===== config.mk =====
export PLATFORM = ihp-sg13g2
export DESIGN_NAME = uart_tx_param
export DESIGN_NICKNAME = d
export VERILOG_FILES = /design/src/rtl/uart_tx_param.sv
export SDC_FILE = /design/constraint.sdc
export NUM_CORES = 1
export LEC_CHECK = 0
export BUFFER_PORTS_ARGS = -buffer_cell sg13g2_buf_4
export CAP_MARGIN = 10
export CORE_MARGIN = 17
export CORE_UTILIZATION = 40
export DETAILED_ROUTE_END_ITERATION = 10
export GPL_TIMING_DRIVEN = 0
export SLEW_MARGIN = 15
export SYNTH_ARGS = -nofsm -noshare
export SYNTH_HDL_FRONTEND = slang
export SYNTH_SLANG_ARGS = --single-unit
export TNS_END_PERCENT = 50

===== constraint.sdc =====
create_clock -name clk -period 3 [get_ports clk]
set_input_delay 0.3 -clock clk [delete_from_list [all_inputs] [get_ports clk]]
set_output_delay 0.3 -clock clk [all_outputs]
set_load 0.1 [all_outputs]

===== src/rtl/uart_tx_param.sv =====
// uart_tx_param
//   Parametrised UART transmitter. One word is taken per valid/ready
//   handshake and sent as: start bit, DATA_BITS data bits LSB first,
//   optional parity bit, STOP_BITS stop bits. Each bit lasts CLK_DIV clocks.
//
// Parameters
//   CLK_DIV   clocks per bit (>= 2)
//   DATA_BITS data bits per frame (5..9)
//   PARITY    0 = none, 1 = odd, 2 = even
//   STOP_BITS 1 or 2
//
// Ports
//   clk       rising-edge clock
//   rst_n     synchronous active-low reset
//   tx_data   word to send, captured on the accept edge only
//   tx_valid  source has a word
//   tx_ready  block can accept (high only while idle)
//   tx        serial line, idles high
//   tx_busy   high from accept until frame end
//   done      one-cycle pulse when a frame completes
module uart_tx_param #(
  parameter int unsigned CLK_DIV   = 16,
  parameter int unsigned DATA_BITS = 8,
  parameter int unsigned PARITY    = 0,
  parameter int unsigned STOP_BITS = 1
) (
  input  logic                 clk,
  input  logic                 rst_n,
  input  logic [DATA_BITS-1:0] tx_data,
  input  logic                 tx_valid,
  output logic                 tx_ready,
  output logic                 tx,
  output logic                 tx_busy,
  output logic                 done
);

  if (CLK_DIV < 2) begin : g_bad_clk_div
    $error("uart_tx_param: CLK_DIV must be >= 2");
  end
  if (DATA_BITS < 5 || DATA_BITS > 9) begin : g_bad_data_bits
    $error("uart_tx_param: DATA_BITS must be 5..9");
  end
  if (PARITY > 2) begin : g_bad_parity
    $error("uart_tx_param: PARITY must be 0, 1 or 2");
  end
  if (STOP_BITS < 1 || STOP_BITS > 2) begin : g_bad_stop_bits
    $error("uart_tx_param: STOP_BITS must be 1 or 2");
  end

  localparam int unsigned TW = $clog2(CLK_DIV);
  localparam int unsigned BW = $clog2(DATA_BITS);
  localparam logic [TW-1:0] TMAX = TW'(CLK_DIV - 1);
  localparam logic [BW-1:0] BMAX = BW'(DATA_BITS - 1);
  localparam logic          SMAX = (STOP_BITS == 2);

  typedef enum logic [2:0] {
    S_IDLE,
    S_START,
    S_DATA,
    S_PARITY,
    S_STOP
  } state_t;

  state_t                r_state,    w_state;
  logic [TW-1:0]         r_timer,    w_timer;
  logic [BW-1:0]         r_bit_cnt,  w_bit_cnt;
  logic                  r_stop_cnt, w_stop_cnt;
  logic [DATA_BITS-1:0]  r_shift,    w_shift;
  logic                  r_par,      w_par;
  logic                  r_tx,       w_tx;
  logic                  r_ready,    w_ready;
  logic                  r_busy,     w_busy;
  logic                  r_done,     w_done;
  logic                  w_tick;

  assign w_tick = (r_timer == TMAX);

  always_ff @(posedge clk) begin
    if (!rst_n) begin
      r_state    <= S_IDLE;
      r_timer    <= '0;
      r_bit_cnt  <= '0;
      r_stop_cnt <= 1'b0;
      r_shift    <= '0;
      r_par      <= 1'b0;
      r_tx       <= 1'b1;
      r_ready    <= 1'b1;
      r_busy     <= 1'b0;
      r_done     <= 1'b0;
    end else begin
      r_state    <= w_state;
      r_timer    <= w_timer;
      r_bit_cnt  <= w_bit_cnt;
      r_stop_cnt <= w_stop_cnt;
      r_shift    <= w_shift;
      r_par      <= w_par;
      r_tx       <= w_tx;
      r_ready    <= w_ready;
      r_busy     <= w_busy;
      r_done     <= w_done;
    end
  end

  // Outputs are registered: the line value for the next bit is chosen here
  // from the next state, so tx changes on the same edge the state does.
  always_comb begin
    w_state    = r_state;
    w_timer    = r_timer;
    w_bit_cnt  = r_bit_cnt;
    w_stop_cnt = r_stop_cnt;
    w_shift    = r_shift;
    w_par      = r_par;
    w_tx       = r_tx;
    w_done     = 1'b0;

    if (r_state != S_IDLE) begin
      w_timer = w_tick ? '0 : r_timer + TW'(1);
    end

    case (r_state)
      S_IDLE: begin
        w_tx = 1'b1;
        if (tx_valid && r_ready) begin
          w_state = S_START;
          w_shift = tx_data;
          // Parity is taken from the captured word, so later tx_data
          // changes cannot disturb it.
          w_par   = (PARITY == 1) ? ~^tx_data : ^tx_data;
          w_timer = '0;
          w_tx    = 1'b0;
        end
      end
      S_START: begin
        if (w_tick) begin
          w_state   = S_DATA;
          w_bit_cnt = '0;
          w_tx      = r_shift[0];
        end
      end
      S_DATA: begin
        if (w_tick) begin
          if (r_bit_cnt == BMAX) begin
            if (PARITY != 0) begin
              w_state = S_PARITY;
              w_tx    = r_par;
            end else begin
              w_state    = S_STOP;
              w_stop_cnt = 1'b0;
              w_tx       = 1'b1;
            end
          end else begin
            w_shift   = r_shift >> 1;
            w_bit_cnt = r_bit_cnt + BW'(1);
            w_tx      = r_shift[1];
          end
        end
      end
      S_PARITY: begin
        if (w_tick) begin
          w_state    = S_STOP;
          w_stop_cnt = 1'b0;
          w_tx       = 1'b1;
        end
      end
      S_STOP: begin
        if (w_tick) begin
          if (r_stop_cnt == SMAX) begin
            w_state = S_IDLE;
            w_done  = 1'b1;
            w_tx    = 1'b1;
          end else begin
            w_stop_cnt = 1'b1;
          end
        end
      end
      default: begin
        w_state = S_IDLE;
        w_tx    = 1'b1;
      end
    endcase

    w_ready = (w_state == S_IDLE);
    w_busy  = (w_state != S_IDLE);
  end

  assign tx       = r_tx;
  assign tx_ready = r_ready;
  assign tx_busy  = r_busy;
  assign done     = r_done;

endmodule


===== ihp-sg13g2_excerpts/config.mk =====
# Some lines of ihp-sg13g2/config.mk
# A value set with ?= is a default, which the design's own settings replace.
export DONT_USE_CELLS += \
sg13g2_lgcp_1 \
sg13g2_sighold \
sg13g2_slgcp_1 \
sg13g2_dfrbp_2
export CORE_MARGIN ?= 17.5
export PLACE_DENSITY ?= 0.65
export MIN_ROUTING_LAYER    ?= Metal2
export MAX_ROUTING_LAYER    ?= Metal5

===== ihp-sg13g2_excerpts/tech.lef =====
# Some lines of ihp-sg13g2/lef/sg13g2_tech.lef
LAYER Metal2
  TYPE ROUTING ;
  DIRECTION VERTICAL ;
  PITCH 0.48 ;
  WIDTH 0.20 ;
END Metal2
LAYER Metal3
  TYPE ROUTING ;
  DIRECTION HORIZONTAL ;
  PITCH 0.42 ;
  WIDTH 0.20 ;
END Metal3
LAYER Metal4
  TYPE ROUTING ;
  DIRECTION VERTICAL ;
  PITCH 0.48 ;
  WIDTH 0.20 ;
END Metal4
LAYER Metal5
  TYPE ROUTING ;
  DIRECTION HORIZONTAL ;
  PITCH 0.42 ;
  WIDTH 0.20 ;
END Metal5
# Some lines of ihp-sg13g2/lef/sg13g2_stdcell.lef
SITE CoreSite
  CLASS CORE ;
  SIZE 0.48 BY 3.78 ;
END CoreSite

===== ihp-sg13g2_excerpts/setRC.tcl =====
# Some lines of ihp-sg13g2/setRC.tcl
# kohm/um and pF/um, for estimates until the routed wires are extracted.
set_layer_rc -layer Metal2 -resistance 2.53519E-03 -capacitance 1.69121E-04
set_layer_rc -layer Metal3 -resistance 1.54329E-03 -capacitance 1.82832E-04
set_layer_rc -layer Metal4 -resistance 6.31424E-04 -capacitance 1.66454E-04
set_layer_rc -layer Metal5 -resistance 6.84051E-04 -capacitance 8.57431E-05
set_wire_rc -signal -resistance 2.07259E-03 -capacitance 1.73072E-04
set_wire_rc -clock -resistance 2.48603E-03 -capacitance 1.44812E-04

===== ihp-sg13g2_excerpts/cells.lib =====
/* Excerpt of the cell library that the flow read, with its values unchanged. It holds, for a
   selection of cell families, the type with the most instances after synthesis (run 1). Some cells
   of the worst setup path after layout (run 1) are included. Delay tables are given for some arcs
   of that path. Other cells, attributes and tables are omitted. */
/* ihp-sg13g2/lib/sg13g2_stdcell_typ_1p20V_25C.lib */
library (sg13g2_stdcell_typ_1p20V_25C) {
  delay_model : table_lookup;
  capacitive_load_unit (1,pf);
  leakage_power_unit : "1pW";
  time_unit : "1ns";
  voltage_unit : "1V";
  nom_temperature : 25;
  nom_voltage : 1.2;
  operating_conditions (sg13g2_stdcell_typ_1p20V_25C) {
    process : 1;
    temperature : 25;
    voltage : 1.2;
  }
  lu_table_template (TIMING_DELAY_7x7ds1) {
    variable_1 : input_net_transition;
    variable_2 : total_output_net_capacitance;
  }
  cell (sg13g2_a21oi_1) {
    area : 9.072;
    cell_leakage_power : 114.477;
    pin (Y) {
      direction : "output";
      function : "!((A1*A2)+B1)";
    }
    pin (A1) {
      direction : "input";
      capacitance : 0.00301392;
      rise_capacitance : 0.00298592;
      fall_capacitance : 0.00304192;
    }
    pin (A2) {
      direction : "input";
      capacitance : 0.00304949;
      rise_capacitance : 0.00309582;
      fall_capacitance : 0.00300316;
    }
    pin (B1) {
      direction : "input";
      capacitance : 0.00287829;
      rise_capacitance : 0.0029488;
      fall_capacitance : 0.00280779;
    }
  }
  cell (sg13g2_buf_1) {
    area : 7.2576;
    pin (X) {
      direction : "output";
      function : "A";
      timing () {
        related_pin : "A";
        timing_sense : positive_unate;
        timing_type : combinational;
        cell_rise (TIMING_DELAY_7x7ds1) {
          index_1 ("0.0186, 0.0966, 0.174, 0.3294, 0.6408, 1.263, 2.5074");
          index_2 ("0.001, 0.0234, 0.039, 0.0648, 0.108, 0.18, 0.3");
          values ( \
            "0.0497009, 0.115315, 0.158891, 0.230819, 0.350969, 0.551218, 0.884669", \
            "0.0829743, 0.149228, 0.192875, 0.26469, 0.385024, 0.585176, 0.91895", \
            "0.103788, 0.170779, 0.214343, 0.286279, 0.406452, 0.606907, 0.940268", \
            "0.132908, 0.202704, 0.246186, 0.317797, 0.437829, 0.63809, 0.971759", \
            "0.172056, 0.249008, 0.292117, 0.363637, 0.483223, 0.683356, 1.01661", \
            "0.224761, 0.315172, 0.358203, 0.429152, 0.5489, 0.747993, 1.08054", \
            "0.295565, 0.406667, 0.45348, 0.525325, 0.64542, 0.845755, 1.1786" \
          );
        }
      }
    }
    pin (A) {
      direction : "input";
      capacitance : 0.00226339;
      rise_capacitance : 0.00229273;
      fall_capacitance : 0.00223405;
    }
  }
  cell (sg13g2_dfrbpq_1) {
    area : 48.9888;
    cell_leakage_power : 510.516;
    pin (Q) {
      direction : "output";
      function : "IQ";
      timing () {
        related_pin : "CLK";
        timing_sense : non_unate;
        timing_type : rising_edge;
        cell_rise (TIMING_DELAY_7x7ds1) {
          index_1 ("0.0186, 0.0966, 0.174, 0.3294, 0.6408, 1.263, 2.5074");
          index_2 ("0.001, 0.0234, 0.039, 0.0648, 0.108, 0.18, 0.3");
          values ( \
            "0.156312, 0.221556, 0.264872, 0.336742, 0.456284, 0.655461, 0.98727", \
            "0.193883, 0.259702, 0.303134, 0.374646, 0.494267, 0.693571, 1.02603", \
            "0.219552, 0.28525, 0.328671, 0.400172, 0.519756, 0.718981, 1.05283", \
            "0.258003, 0.323679, 0.367198, 0.438686, 0.558207, 0.75734, 1.0894", \
            "0.313349, 0.378983, 0.422406, 0.494019, 0.613563, 0.812697, 1.14462", \
            "0.389671, 0.455303, 0.498808, 0.570266, 0.689911, 0.889149, 1.22102", \
            "0.492522, 0.55849, 0.601935, 0.673454, 0.793027, 0.992345, 1.32417" \
          );
        }
      }
    }
    pin (CLK) {
      direction : "input";
      capacitance : 0.00276968;
      rise_capacitance : 0.00296935;
      fall_capacitance : 0.00253673;
    }
    pin (D) {
      direction : "input";
      capacitance : 0.00141962;
      rise_capacitance : 0.00140953;
      fall_capacitance : 0.00142972;
    }
    pin (RESET_B) {
      direction : "input";
      capacitance : 0.00508666;
      rise_capacitance : 0.00509659;
      fall_capacitance : 0.00507838;
    }
    ff (IQ,IQN) {
      clear : "RESET_B'";
      clocked_on : "CLK";
      next_state : "D";
    }
  }
  cell (sg13g2_inv_1) {
    area : 5.4432;
    cell_leakage_power : 63.0032;
    pin (Y) {
      direction : "output";
      function : "!(A)";
    }
    pin (A) {
      direction : "input";
      capacitance : 0.00286745;
      rise_capacitance : 0.0029192;
      fall_capacitance : 0.00281571;
    }
  }
  cell (sg13g2_nand2_1) {
    area : 7.2576;
    cell_leakage_power : 81.2456;
    pin (Y) {
      direction : "output";
      function : "!(A*B)";
    }
    pin (A) {
      direction : "input";
      capacitance : 0.00288593;
      rise_capacitance : 0.00292764;
      fall_capacitance : 0.00284422;
    }
    pin (B) {
      direction : "input";
      capacitance : 0.00297812;
      rise_capacitance : 0.00309603;
      fall_capacitance : 0.0028602;
    }
  }
  cell (sg13g2_nand4_1) {
    area : 10.8864;
    pin (Y) {
      direction : "output";
      function : "!(A*B*C*D)";
      timing () {
        related_pin : "C";
        timing_sense : negative_unate;
        timing_type : combinational;
        cell_fall (TIMING_DELAY_7x7ds1) {
          index_1 ("0.0186, 0.0966, 0.174, 0.3294, 0.6408, 1.263, 2.5074");
          index_2 ("0.001, 0.0234, 0.039, 0.0648, 0.108, 0.18, 0.3");
          values ( \
            "0.0791897, 0.257114, 0.379621, 0.581898, 0.920276, 1.48483, 2.42468", \
            "0.10484, 0.287102, 0.410026, 0.612881, 0.951772, 1.51633, 2.45636", \
            "0.122763, 0.31317, 0.436788, 0.639716, 0.978718, 1.5433, 2.48382", \
            "0.149237, 0.359991, 0.487556, 0.692292, 1.03187, 1.59691, 2.53813", \
            "0.184844, 0.43981, 0.57861, 0.793643, 1.13878, 1.70466, 2.64554", \
            "0.231357, 0.56474, 0.728882, 0.968928, 1.3381, 1.91894, 2.86522", \
            "0.305536, 0.750595, 0.96008, 1.24848, 1.67121, 2.30329, 3.28792" \
          );
        }
      }
    }
    pin (A) {
      direction : "input";
      capacitance : 0.00287103;
      rise_capacitance : 0.00290247;
      fall_capacitance : 0.00283958;
    }
    pin (B) {
      direction : "input";
      capacitance : 0.00301034;
      rise_capacitance : 0.00310698;
      fall_capacitance : 0.00291369;
    }
    pin (C) {
      direction : "input";
      capacitance : 0.00302907;
      rise_capacitance : 0.00313842;
      fall_capacitance : 0.00291972;
    }
    pin (D) {
      direction : "input";
      capacitance : 0.00299934;
      rise_capacitance : 0.00312127;
      fall_capacitance : 0.00287742;
    }
  }
  cell (sg13g2_o21ai_1) {
    area : 9.072;
    cell_leakage_power : 126.64;
    pin (Y) {
      direction : "output";
      function : "!((A1+A2)*B1)";
    }
    pin (A1) {
      direction : "input";
      capacitance : 0.00337155;
      rise_capacitance : 0.00346418;
      fall_capacitance : 0.00327892;
    }
    pin (A2) {
      direction : "input";
      capacitance : 0.0033406;
      rise_capacitance : 0.00352754;
      fall_capacitance : 0.00315366;
    }
    pin (B1) {
      direction : "input";
      capacitance : 0.00320963;
      rise_capacitance : 0.00329962;
      fall_capacitance : 0.00311964;
    }
  }
}

### Word level (Yosys, flattened, before mapping)

Index checks and enable logic that the tools add are counted.

* shift operators: 0
* eq/ne operators: 14
* div/mod/pow operators: 0
* add/sub/neg operators: 2
* $lt $le $gt $ge: 0
* mux-type cells: 35
* reduce and logical (&&, ||, !) cells: 13
* $mul: 0
* bitwise operators: 0

Operators by type and width (count)
* $mux W3: 10
* $mux W8: 3
* $mux W4: 4
* $ne A2 B2 Y1 const B: 8
* $pmux W8 S2: 1
* $pmux W3 S5: 1
* $mux W1: 13
* $reduce_and A5 Y1: 2
* $reduce_bool A3 Y1: 3
* $reduce_and A4 Y1: 2
* $eq A3 B2 Y1 const B: 2
* $eq A3 B3 Y1 const B: 2
* $logic_not A3 Y1: 2
* $pmux W3 S2: 1
* $pmux W1 S5: 1
* $add A4 B1 Y4 const B: 1
* $eq A4 B4 Y1 const B: 1
* $reduce_bool A2 Y1: 2
* $add A3 B1 Y3 const B: 1
* $eq A3 B1 Y1 const B: 1
* $pmux W1 S3: 1
* $reduce_and A3 Y1: 1
* $logic_and A1 B1 Y1: 1

* bits in read-only memories: 0
* bits in latches: 0
* flip-flop bits (word level): 23
* input bits: 11
* memory bits (writable): 0
* memories: 0

### Logic depth before layout (Yosys ltp)

Gate-level depths: netlist (run 1).

* word-level depth: 5
* gate-level depth with buffers: 6
* mapped depth without buffers: 4

### Worst setup path before layout (run 1)

No wires, ideal clock.

* path type: register -> register
* from: register r_ready (netlist: tx_ready)
* to: register r_shift[0]
* library setup time: 0.121 ns
* buffers on the path: 2
* setup slack: 1.808 ns
* clock period less this slack: 1.192 ns
* required time: 2.879 ns
* data arrival time: 1.070 ns
* cell stages (with the launch flop): 7
* cell sequence: dfrbpq_1 -> a21oi_1 -> a221oi_1 -> buf_2 -> and2_2 -> buf_8 -> o21ai_1

* word-level cells in the longest chain between the ends: 3

Ends and longest elaborated chain
* start: declaration: RTL line 71 `logic r_ready, w_ready;`
* start signal: assignment: RTL line 98 `r_ready <= w_ready;`
* $logic_and A1 B1 Y1: RTL line 123 `if (tx_valid && r_ready) begin`
* $ne A2 B2 Y1 (no source line)
* $reduce_and A4 Y1 (no source line)
* end signal: assignment: RTL line 95 `r_shift <= w_shift;`
* end: declaration: RTL line 68 `logic [DATA_BITS-1:0] r_shift, w_shift;`

No other way between the ends.
A chain may end at the register's enable or synchronous reset.

### Worst setup path after layout (run 1)

* from: register r_timer[0]
* to: register r_shift[2]

* word-level cells in the longest chain between the ends: 3

Ends and longest elaborated chain
* start: declaration: RTL line 65 `logic [TW-1:0] r_timer, w_timer;`
* start signal: assignment: RTL line 92 `r_timer <= w_timer;`
* $eq A4 B4 Y1: RTL line 76 `assign w_tick = (r_timer == TMAX);`
* $ne A2 B2 Y1 (no source line)
* $reduce_and A4 Y1 (no source line)

No other way between the ends.

### Use of the excerpt's cells after synthesis (run 1)

Instances and area
* dfrbpq_1: count 22, total area 1077.8 µm²
* nand2_1: count 15, total area 108.9 µm²
* o21ai_1: count 14, total area 127.0 µm²
* nand4_1: count 10, total area 108.9 µm²
* a21oi_1: count 10, total area 90.7 µm²
* inv_1: count 8, total area 43.5 µm²
* buf_1: count 6, total area 43.5 µm²
* types not in the excerpt (23): count 58, total area 653.1 µm²
* total: count 143, total area 2253.4 µm²

### Slew, load and delay along the final worst setup path (run 1)

Loads are pin plus wire capacitance. Wire resistance can move a delay away from a plain table lookup.

* path type: register -> register
* clock arrival at the launching flip-flop: 0.1876 ns

Arc by arc
* dfrbpq_1: arc CLK -> Q, edge in and out rise -> rise, wire delay to the input 0.0000 ns, input slew 0.0400 ns, load 0.0318 pF, arc delay 0.2552 ns
* nand4_1: arc C -> Y, edge in and out rise -> fall, wire delay to the input 0.0004 ns, input slew 0.1346 ns, load 0.0273 pF, arc delay 0.3305 ns
* a221oi_1: arc A2 -> Y, edge in and out fall -> rise, wire delay to the input 0.0003 ns, input slew 0.3219 ns, load 0.0034 pF, arc delay 0.2213 ns
* buf_2: arc A -> X, edge in and out rise -> rise, wire delay to the input 0.0000 ns, input slew 0.1285 ns, load 0.0128 pF, arc delay 0.1218 ns
* buf_1: arc A -> X, edge in and out rise -> rise, wire delay to the input 0.0002 ns, input slew 0.0406 ns, load 0.0335 pF, arc delay 0.1528 ns
* and2_2: arc B -> X, edge in and out rise -> rise, wire delay to the input 0.0006 ns, input slew 0.1421 ns, load 0.0096 pF, arc delay 0.1494 ns
* buf_8: arc A -> X, edge in and out rise -> rise, wire delay to the input 0.0001 ns, input slew 0.0424 ns, load 0.0381 pF, arc delay 0.0818 ns
* o21ai_1: arc A1 -> Y, edge in and out rise -> fall, wire delay to the input 0.0003 ns, input slew 0.0321 ns, load 0.0038 pF, arc delay 0.0631 ns

* data arrival time: 1.5656 ns
* required time: 3.0749 ns
* setup slack: 1.5094 ns

==> impl_metrics.toml, run 1 <==
[worst_setup_path]
crit_required_ns = 3.07
cp.buffers_inverters = 3
crit_path_top_delay_cell = "nand4_1"
critPathArrivalTime_ns = 1.57
max_stage_delay_ns = 0.33
path_delay_family = "simple AND/OR/NAND/NOR gates"
cp_cell_sequence = "nand4_1 -> a221oi_1 -> buf_2 -> buf_1 -> and2_2 -> buf_8 -> o21ai_1"
critPathKind = "reg -> reg"
endpoint_kind = "flop"
worstPathMaxFanout = 8
worstSetupStartpointType = "flop"

[layout]
nets = 203
area_growth_pct = 21.7
final_layout_size_suffix_gt1_share_pct = 13.0
n_fill_cell = 322
layout_common_cells = "22 x dfrbpq_1, 22 x tiehi, 19 x buf_4, 15 x nand2_1, 14 x o21ai_1"
register_area_mm2 = 0.00108
multi_input_area_mm2 = 0.00105
diodes = 0
fin_cells = 192

[grt]
grt_pass1_wl_um = 6390
grt-ovfl-total = 0
grt_pass1_vias = 1104
grt_max_degree = 9
antenna_found_initial = 0
grt_usage_pct = 4.86

[sta]
setup_viol = 0
tightest_slew_ns = 0.322
tns_ns = 0
max_freq_mhz = 671
setup_ws_ns = 1.51
post-route-period-util_pct = 49.7
finalCriticalPeriod_ns = 1.49
drv_fanout = 0
hold_viol = 0
hold_ws_ns = 0.302
slew_viol_final = 0
rsz0062_at_grt = "no"
skew_ns = 0.00470
slew_headroom_pct = 87.2

[pwr]
pwr-share-comb_pct = 11.2
p_switching_uw = 110
vdd_drop_max_mv = 1.63
p_int_uw = 502
clock_power_share_pct = 20.8
pwr-share-seq_pct = 68.0
p_leak_nw = 172
switching_share_pct = 18.0
power_density_mw_per_mm2 = 223

[clocking]
cts_post_setup_buffers_inserted = 0
cts_resized = 0
cts_max_level = 2
path_clk_slew_ns = 0.04
cts_tree = "done"
cts_buffer_depth = 2
numClockSinks = 22
cts_root_buf = "buf_4"
clock_latency_ns = 0.19
cts_buffers = 5
cts_hold_buf = 0

[synth]
synth_seq_area_share_pct = 47.8
synth_comb_area_leader = "simple AND/OR/NAND/NOR gates"
yosysWarnings = 1
yosys.area_share.xor_xnor_pct = 1.93
synth.avg_cell_area_um2 = 15.8
yosys.area_share.simple_pct = 26.0
synth_cells = 143
synth-compound-area-share_pct = 12.9
synth_cell_types = 30
synthMuxAreaShare_pct = 5.72
synth_seq_cells = 22
netlist_area_mm2 = 0.00225

[job]
maxCapViolations = 0

[die]
ios = 15
fp.dieH_um = 109
num_rows = 19
die_x_um = 109
coreArea_mm2 = 0.00534
well_tap_count = 0
start_util_pct = 42.2
dieArea_mm2 = 0.0119

[routing]
wl_per_cell_um = 19.6
antenna_left = 0
drtIter0Drc = 76
drt_wl_total_um = 3760
vias = 1090
drt_pass1_iterations = 4
drc = 0
vias_per_cell = 5.68

[placed_design]
io_buffer_count = 14
gp_congestion = 0.475
dpl_worst_slack_ns = 1.50
dp_hpwl_um = 2970
dp_cells = 185

[run_status]
status = "finished, final reports clean"

[worst_hold_path]
hold_path_class = "in -> reg"
## synthesized netlist by cell type, drive strengths merged
cell type	count	area, um2
nor3	5	45.4
buf	8	76.2
nand4	10	109
xnor2	2	29.0
dfrbpq	22	1080
nor2b	5	45.4
a21o	2	25.4
mux2	7	129
a21oi	10	90.7
nor2	6	47.2
and4	2	29.0
xor2	1	14.5
and2	4	38.1
nor4	2	21.8
a221oi	1	14.5
inv	8	43.5
nand2b	4	36.3
tiehi	1	7.26
o21ai	14	127
nand3	7	63.5
a22oi	3	32.5
nand2	15	109
or2	3	29.0
and3	1	12.7
## path summary, 6_finish.rpt
path,start,to,slack [ns],cells past startpoint
setup / recovery,r_timer[0]$_SDFF_PN0_,r_shift[2]$_SDFFE_PN0P_,1.51,7
hold / removal,rst_n,r_state[1]$_SDFF_PN0_,0.30,3
setup reg to reg,r_timer[0]$_SDFF_PN0_,r_shift[2]$_SDFFE_PN0P_,1.51,7
hold reg to reg,r_shift[4]$_SDFFE_PN0P_,r_shift[4]$_SDFFE_PN0P_,0.30,2
## per-layer routing
layer | wire (um) | global-route usage, %
Metal2 | 2030 | 12.4
Metal4 | 54 | 0
Metal3 | 1670 | 7.64
Metal5 | 0 | 0
## metrics by stage
stage / instance area (um2) / utilization, % / total power [mW]
2_1_floorplan: 2410 / - / 0.468
3_3_place_gp: 2610 / 48.8 / 0.488
3_5_place_dp: 2660 / 49.8 / 0.490
4_1_cts: 2740 / 51.3 / 0.620
5_1_grt: 2740 / 51.3 / 0.639
6_report: 2740 / 51.3 / 0.613
## power groups by stage
stage               clock network, mW  registers (mW)  logic [mW]
finish                          0.127           0.416      0.0688
detailed placement                  0           0.421      0.0689
global route                    0.147           0.417      0.0755
global placement                    0           0.421      0.0668
floorplan                           0           0.431      0.0364
CTS                             0.135           0.416      0.0690
## cells by family (layout without fill, tap and decap cells)
logic type | after synthesis | after routing
multiplexers | 7 | 7
flip-flops | 22 | 22
other | 1 | 22
AND/OR/NAND/NOR | 64 | 64
buffers and inverters | 16 | 44
XOR/XNOR | 3 | 3
AO/OA/AOI/OAI | 30 | 30
## worst reg2reg max path, stage delays in order, from the launching register on
cell,delay [ns]
dfrbpq_1,0.26
nand4_1,0.33
a221oi_1,0.22
buf_2,0.12
buf_1,0.15
and2_2,0.15
buf_8,0.08
o21ai_1,0.06
## layout make-up
type / count / area share [%]
clock buffers: 5 / 2.65
tie cells: 22 / 5.82
clock inverters: 2 / 0.397
multi-input cells: 104 / 38.2
flip-flops and latches: 22 / 39.3
plain buffers: 8 / 2.78
inverters: 8 / 1.59
repair buffers: 21 / 9.26
## sequential cells by signal (all words and copies together) (netlist names)
signal,cells
done,1
r_bit_cnt,3
r_shift,8
r_state,3
r_timer,4
tx,1
tx_busy,1
tx_ready,1
Note: power is estimated with default switching activity, not from simulation.
==> run 2: changes to the inputs <==
==> constraint.sdc (replaced) <==
create_clock -name clk -period 1.48 [get_ports clk]
set_input_delay 0.148 -clock clk [delete_from_list [all_inputs] [get_ports clk]]
set_output_delay 0.148 -clock clk [all_outputs]
set_load 0.1 [all_outputs]
==> run 2 against run 1 <==
Global-route usage hardly changed. First-iteration DRC count fell by 20%. Sequential power is 100% higher. Clock power increased by 100%. Largest cell class unchanged. Final cell count grew 0.52%. Flip-flop and latch count unchanged. Wire length shrank 0.59%. Sequential share of layout area down 0.10 points.
==> impl_metrics.toml, run 2 (synthesis results as in run 1) <==
[routing]
wl_per_cell_um = 19.3
vias_per_cell = 5.72
drt_pass1_iterations = 4
drt_wl_total_um = 3730
antenna_left = 0
vias = 1103
drtIter0Drc = 61
drc = 0

[clocking]
cts_root_buf = "buf_4"
numClockSinks = 22
clock_latency_ns = 0.19
cts_tree = "done"
cts_resized = 0
cts_hold_buf = 0
cts_post_setup_buffers_inserted = 1
path_clk_slew_ns = 0.05
cts_max_level = 2
cts_buffer_depth = 2
cts_buffers = 5

[pwr]
vdd_drop_max_mv = 3.31
power_mw = 1.24
power_density_mw_per_mm2 = 451
p_leak_nw = 172

[sta]
skew_ns = 0.00487
finalCriticalPeriod_ns = 1.29
hold_viol = 0
slew_viol_final = 0
setup_ws_ns = 0.187
rsz0062_at_grt = "no"
max_freq_mhz = 773
tightest_slew_ns = 0.225
drv_fanout = 0
post-route-period-util_pct = 87.4
setup_viol = 0
slew_headroom_pct = 91.0

[worst_setup_path]
rr_worst_depth = 8
worstPathMaxFanout = 8
worstSetupStartpointType = "flop"
critPathArrivalTime_ns = 1.36
crit_required_ns = 1.55
endpoint_kind = "flop"
critPathKind = "reg -> reg"

[layout]
reg.largest.list = "r_shift: 8 flops, r_timer: 4 flops"
fin_cells = 193
area_growth_pct = 22.1
largest_reg_flops = 8
register_area_mm2 = 0.00108
final_layout_size_suffix_gt1_share_pct = 13.0
multi_input_area_mm2 = 0.00105
nets = 204
n_fill_cell = 320
final_core_util_pct = 51.5
diodes = 0
layout_common_cells = "22 x dfrbpq_1, 22 x tiehi, 19 x buf_4, 15 x nand2_1"
regMostFlops = "r_shift"
final_area_mm2 = 0.00275

[placed_design]
dpl_cell_area_mm2 = 0.00266
dp_cells = 185
dpl_worst_slack_ns = -0.0162
gp_congestion = 0.475
dp_hpwl_um = 2970
io_buffer_count = 14

[die]
well_tap_count = 0
ios = 15
die_x_um = 109
start_util_pct = 42.2
coreArea_mm2 = 0.00534
fp.dieH_um = 109
num_rows = 19
dieArea_mm2 = 0.0119

[worst_hold_path]
hold_path_depth = 3
hold_path_class = "in -> reg"

[grt]
grt_max_degree = 9
grt_pass1_vias = 1107
antenna_found_initial = 0
grt-ovfl-total = 0
grt_pass1_wl_um = 6420
grt_usage_pct = 4.87

[job]
maxCapViolations = 0

[run_status]
status = "finished, final reports clean"
==> run 2: layout make-up <==
class                   instances  share of cell area, %
repair buffers                 22                   9.50
clock buffers                   5                   2.64
clock inverters                 2                  0.396
plain buffers                   8                   2.77
multi-input cells             104                   38.1
inverters                       8                   1.58
tie cells                      22                   5.80
flip-flops and latches         22                   39.2
==> run 2: path summary, 6_finish.rpt <==
path / end / startpoint / slack (ns)
max reg2reg: r_shift[6]$_SDFFE_PN0P_ / r_state[1]$_SDFF_PN0_ / 0.19
max: r_shift[6]$_SDFFE_PN0P_ / r_state[1]$_SDFF_PN0_ / 0.19
min: r_state[1]$_SDFF_PN0_ / rst_n / 0.15
min reg2reg: r_shift[3]$_SDFFE_PN0P_ / r_shift[3]$_SDFFE_PN0P_ / 0.30
==> run 2: where the power goes <==
group	internal [mW]	switching (mW)
sequential	0.833	0.0113
combinational	0.0564	0.0833
clock	0.128	0.129
==> run 2: routing by layer <==
layer / up-vias / routed length [um] / GRT usage, %
Metal1: 601 / - / -
Metal2: 487 / 2020 / 12.5
Metal3: 15 / 1660 / 7.64
Metal4: 0 / 49 / 0
Metal5: - / 0 / 0
==> run 2: through the flow <==
step           hold slack (ns)  setup TNS (ns)
2_1_floorplan            0.264               0
3_3_place_gp             0.287               0
3_5_place_dp             0.289         -0.0738
4_1_cts                  0.143               0
5_1_grt                  0.147               0
6_report                 0.152               0
==> run 2: worst max-delay path: stages (launching register included) <==
cell and delay, ns:
dfrbpq_1 0.20, buf_1 0.10, buf_1 0.18, buf_1 0.14
buf_1 0.20, nor2_1 0.08, a21oi_1 0.08, nand4_1 0.13
o21ai_1 0.06
==> run 3: changes to the inputs <==
--- a/config.mk
+++ b/config.mk
@@ -11,6 +11,7 @@
 export CORE_UTILIZATION = 40
 export DETAILED_ROUTE_END_ITERATION = 10
 export GPL_TIMING_DRIVEN = 0
+export PLACE_DENSITY = 0.55
 export SLEW_MARGIN = 15
 export SYNTH_ARGS = -nofsm -noshare
 export SYNTH_HDL_FRONTEND = slang
==> run 3 against run 2 <==
Combinational power barely moved. Sequential share of layout area did not move. Maximum frequency fell by 3.0%. Sequential power barely moved. Clock skew rose by 0.0010 ns. Register-to-register slack got worse by 0.04 ns. Power rose by 0.66%. Worst setup slack got worse by 0.040 ns. Design area did not move. Flip-flop and latch count did not move. Largest power group unchanged. Non-clock buffer count did not move.
==> impl_metrics.toml, run 3 (synthesis results as in run 1) <==
[run_status]
status = "finished, final reports clean"

[pwr]
power_density_mw_per_mm2 = 454
vdd_drop_max_mv = 3.54
p_leak_nw = 175

[worst_setup_path]
worstPathMaxFanout = 8
cp.buffers_inverters = 4
crit_top_cell = "buf_1"
crit_path_top_delay_cell = "dfrbpq_1"
cp_cell_sequence = "buf_1 -> buf_1 -> buf_1 -> buf_1 -> nor2_1 -> a21oi_1 -> nand4_1 -> o21ai_1"
endpoint_kind = "flop"
critPathArrivalTime_ns = 1.39
max_stage_delay_ns = 0.21
critPathKind = "reg -> reg"
crit_required_ns = 1.54
path_delay_family = "buffers and inverters"
worstSetupStartpointType = "flop"

[grt]
antenna_found_initial = 0
grt_usage_pct = 5.05
grt_pass1_vias = 1128
grt_pass1_wl_um = 6650
grt_max_degree = 9
grt-ovfl-total = 0

[layout]
final_area_mm2 = 0.00275
area_growth_pct = 22.1
n_fill_cell = 304
layout_common_cells = "22 x dfrbpq_1, 22 x tiehi, 19 x buf_4, 15 x nand2_1"
final_core_util_pct = 51.5
multi_input_area_mm2 = 0.00105
register_area_mm2 = 0.00108
regMostFlops = "r_shift"
largest_reg_flops = 8
nets = 204
reg.largest.list = "r_shift: 8 flops, r_timer: 4 flops"
fin_cells = 193
final_layout_size_suffix_gt1_share_pct = 13.0
diodes = 0

[sta]
hold_ws_ns = 0.145
slew_headroom_pct = 90.1
finalCriticalPeriod_ns = 1.33
tightest_slew_ns = 0.248
slew_viol_final = 0
max_freq_mhz = 750
rsz0062_at_grt = "no"
drv_fanout = 0
hold_viol = 0
post-route-period-util_pct = 90.0
setup_ws_ns = 0.147
skew_ns = 0.00586
setup_viol = 0

[clocking]
cts_buffers = 5
clock_latency_ns = 0.19
numClockSinks = 22
cts_root_buf = "buf_4"
cts_tree = "done"
cts_max_level = 2
cts_buffer_depth = 2
path_clk_slew_ns = 0.05
cts_hold_buf = 0

[routing]
antenna_left = 0
wl_per_cell_um = 20.3
drt_pass1_iterations = 4
vias = 1112
drtIter0Drc = 86
drt_wl_total_um = 3920
drc = 0
vias_per_cell = 5.76

[job]
maxCapViolations = 0

[die]
ios = 15
dieArea_mm2 = 0.0119
num_rows = 19
die_x_um = 109
well_tap_count = 0
fp.dieH_um = 109
start_util_pct = 42.2
coreArea_mm2 = 0.00534

[placed_design]
dp_cells = 185
dpl_worst_slack_ns = -0.0560
io_buffer_count = 14
dpl_cell_area_mm2 = 0.00266
dp_hpwl_um = 3030
gp_congestion = 0.475

[worst_hold_path]
hold_path_class = "in -> reg"
## run 3: metrics by stage
step	power (mW)	setup TNS [ns]
CTS	1.26	0
global route	1.30	0
global placement	0.991	0
finish	1.25	0
detailed placement	0.996	-0.328
floorplan	0.948	0
## run 3: worst paths after layout
| path | start | end | slack [ns] | cells past startpoint |
|---|---|---|---|---|
| setup / recovery | r_state[1]$_SDFF_PN0_ | r_shift[6]$_SDFFE_PN0P_ | 0.15 | 8 |
| hold / removal | rst_n | r_state[0]$_SDFF_PN0_ | 0.15 | 3 |
| setup reg to reg | r_state[1]$_SDFF_PN0_ | r_shift[6]$_SDFFE_PN0P_ | 0.15 | 8 |
| hold reg to reg | r_shift[4]$_SDFFE_PN0P_ | r_shift[4]$_SDFFE_PN0P_ | 0.30 | 2 |
## run 3: timing repair
item / 4_1_cts / 5_1_grt
setup buffers: 1 / 0
hold endpoints to repair: 0 / 0
resized for setup: 0 / 0
endpoints found under the setup margin: 7 / 0
## run 3: final cells by class
type                       instances  area share, %
buffer                             8           2.77
clock buffer                       5           2.64
clock inverter                     2          0.396
inverter                           8           1.58
multi-input combinational        104           38.1
sequential                        22           39.2
tie                               22           5.80
timing repair buffer              22           9.50
## run 3: per-layer routing
layer   up-vias  GRT usage [%]  routed length [um]
Metal1      599              -                   -
Metal2      489           12.6                2050
Metal3       24           8.17                1780
Metal4        0              0                  94
Metal5        -              0                   0
## run 3: worst min-delay path: cells and delay by family
family | cells | cell delay [ns]
buffers and inverters | 1 | 0.06
and+or+nand+nor | 2 | 0.10
## run 3: report_power, final
group | switching, mW | internal [mW] | total, mW
clock | 0.136 | 0.129 | 0.264
combinational | 0.0854 | 0.0564 | 0.142
sequential | 0.0113 | 0.832 | 0.844
total | 0.232 | 1.02 | 1.25
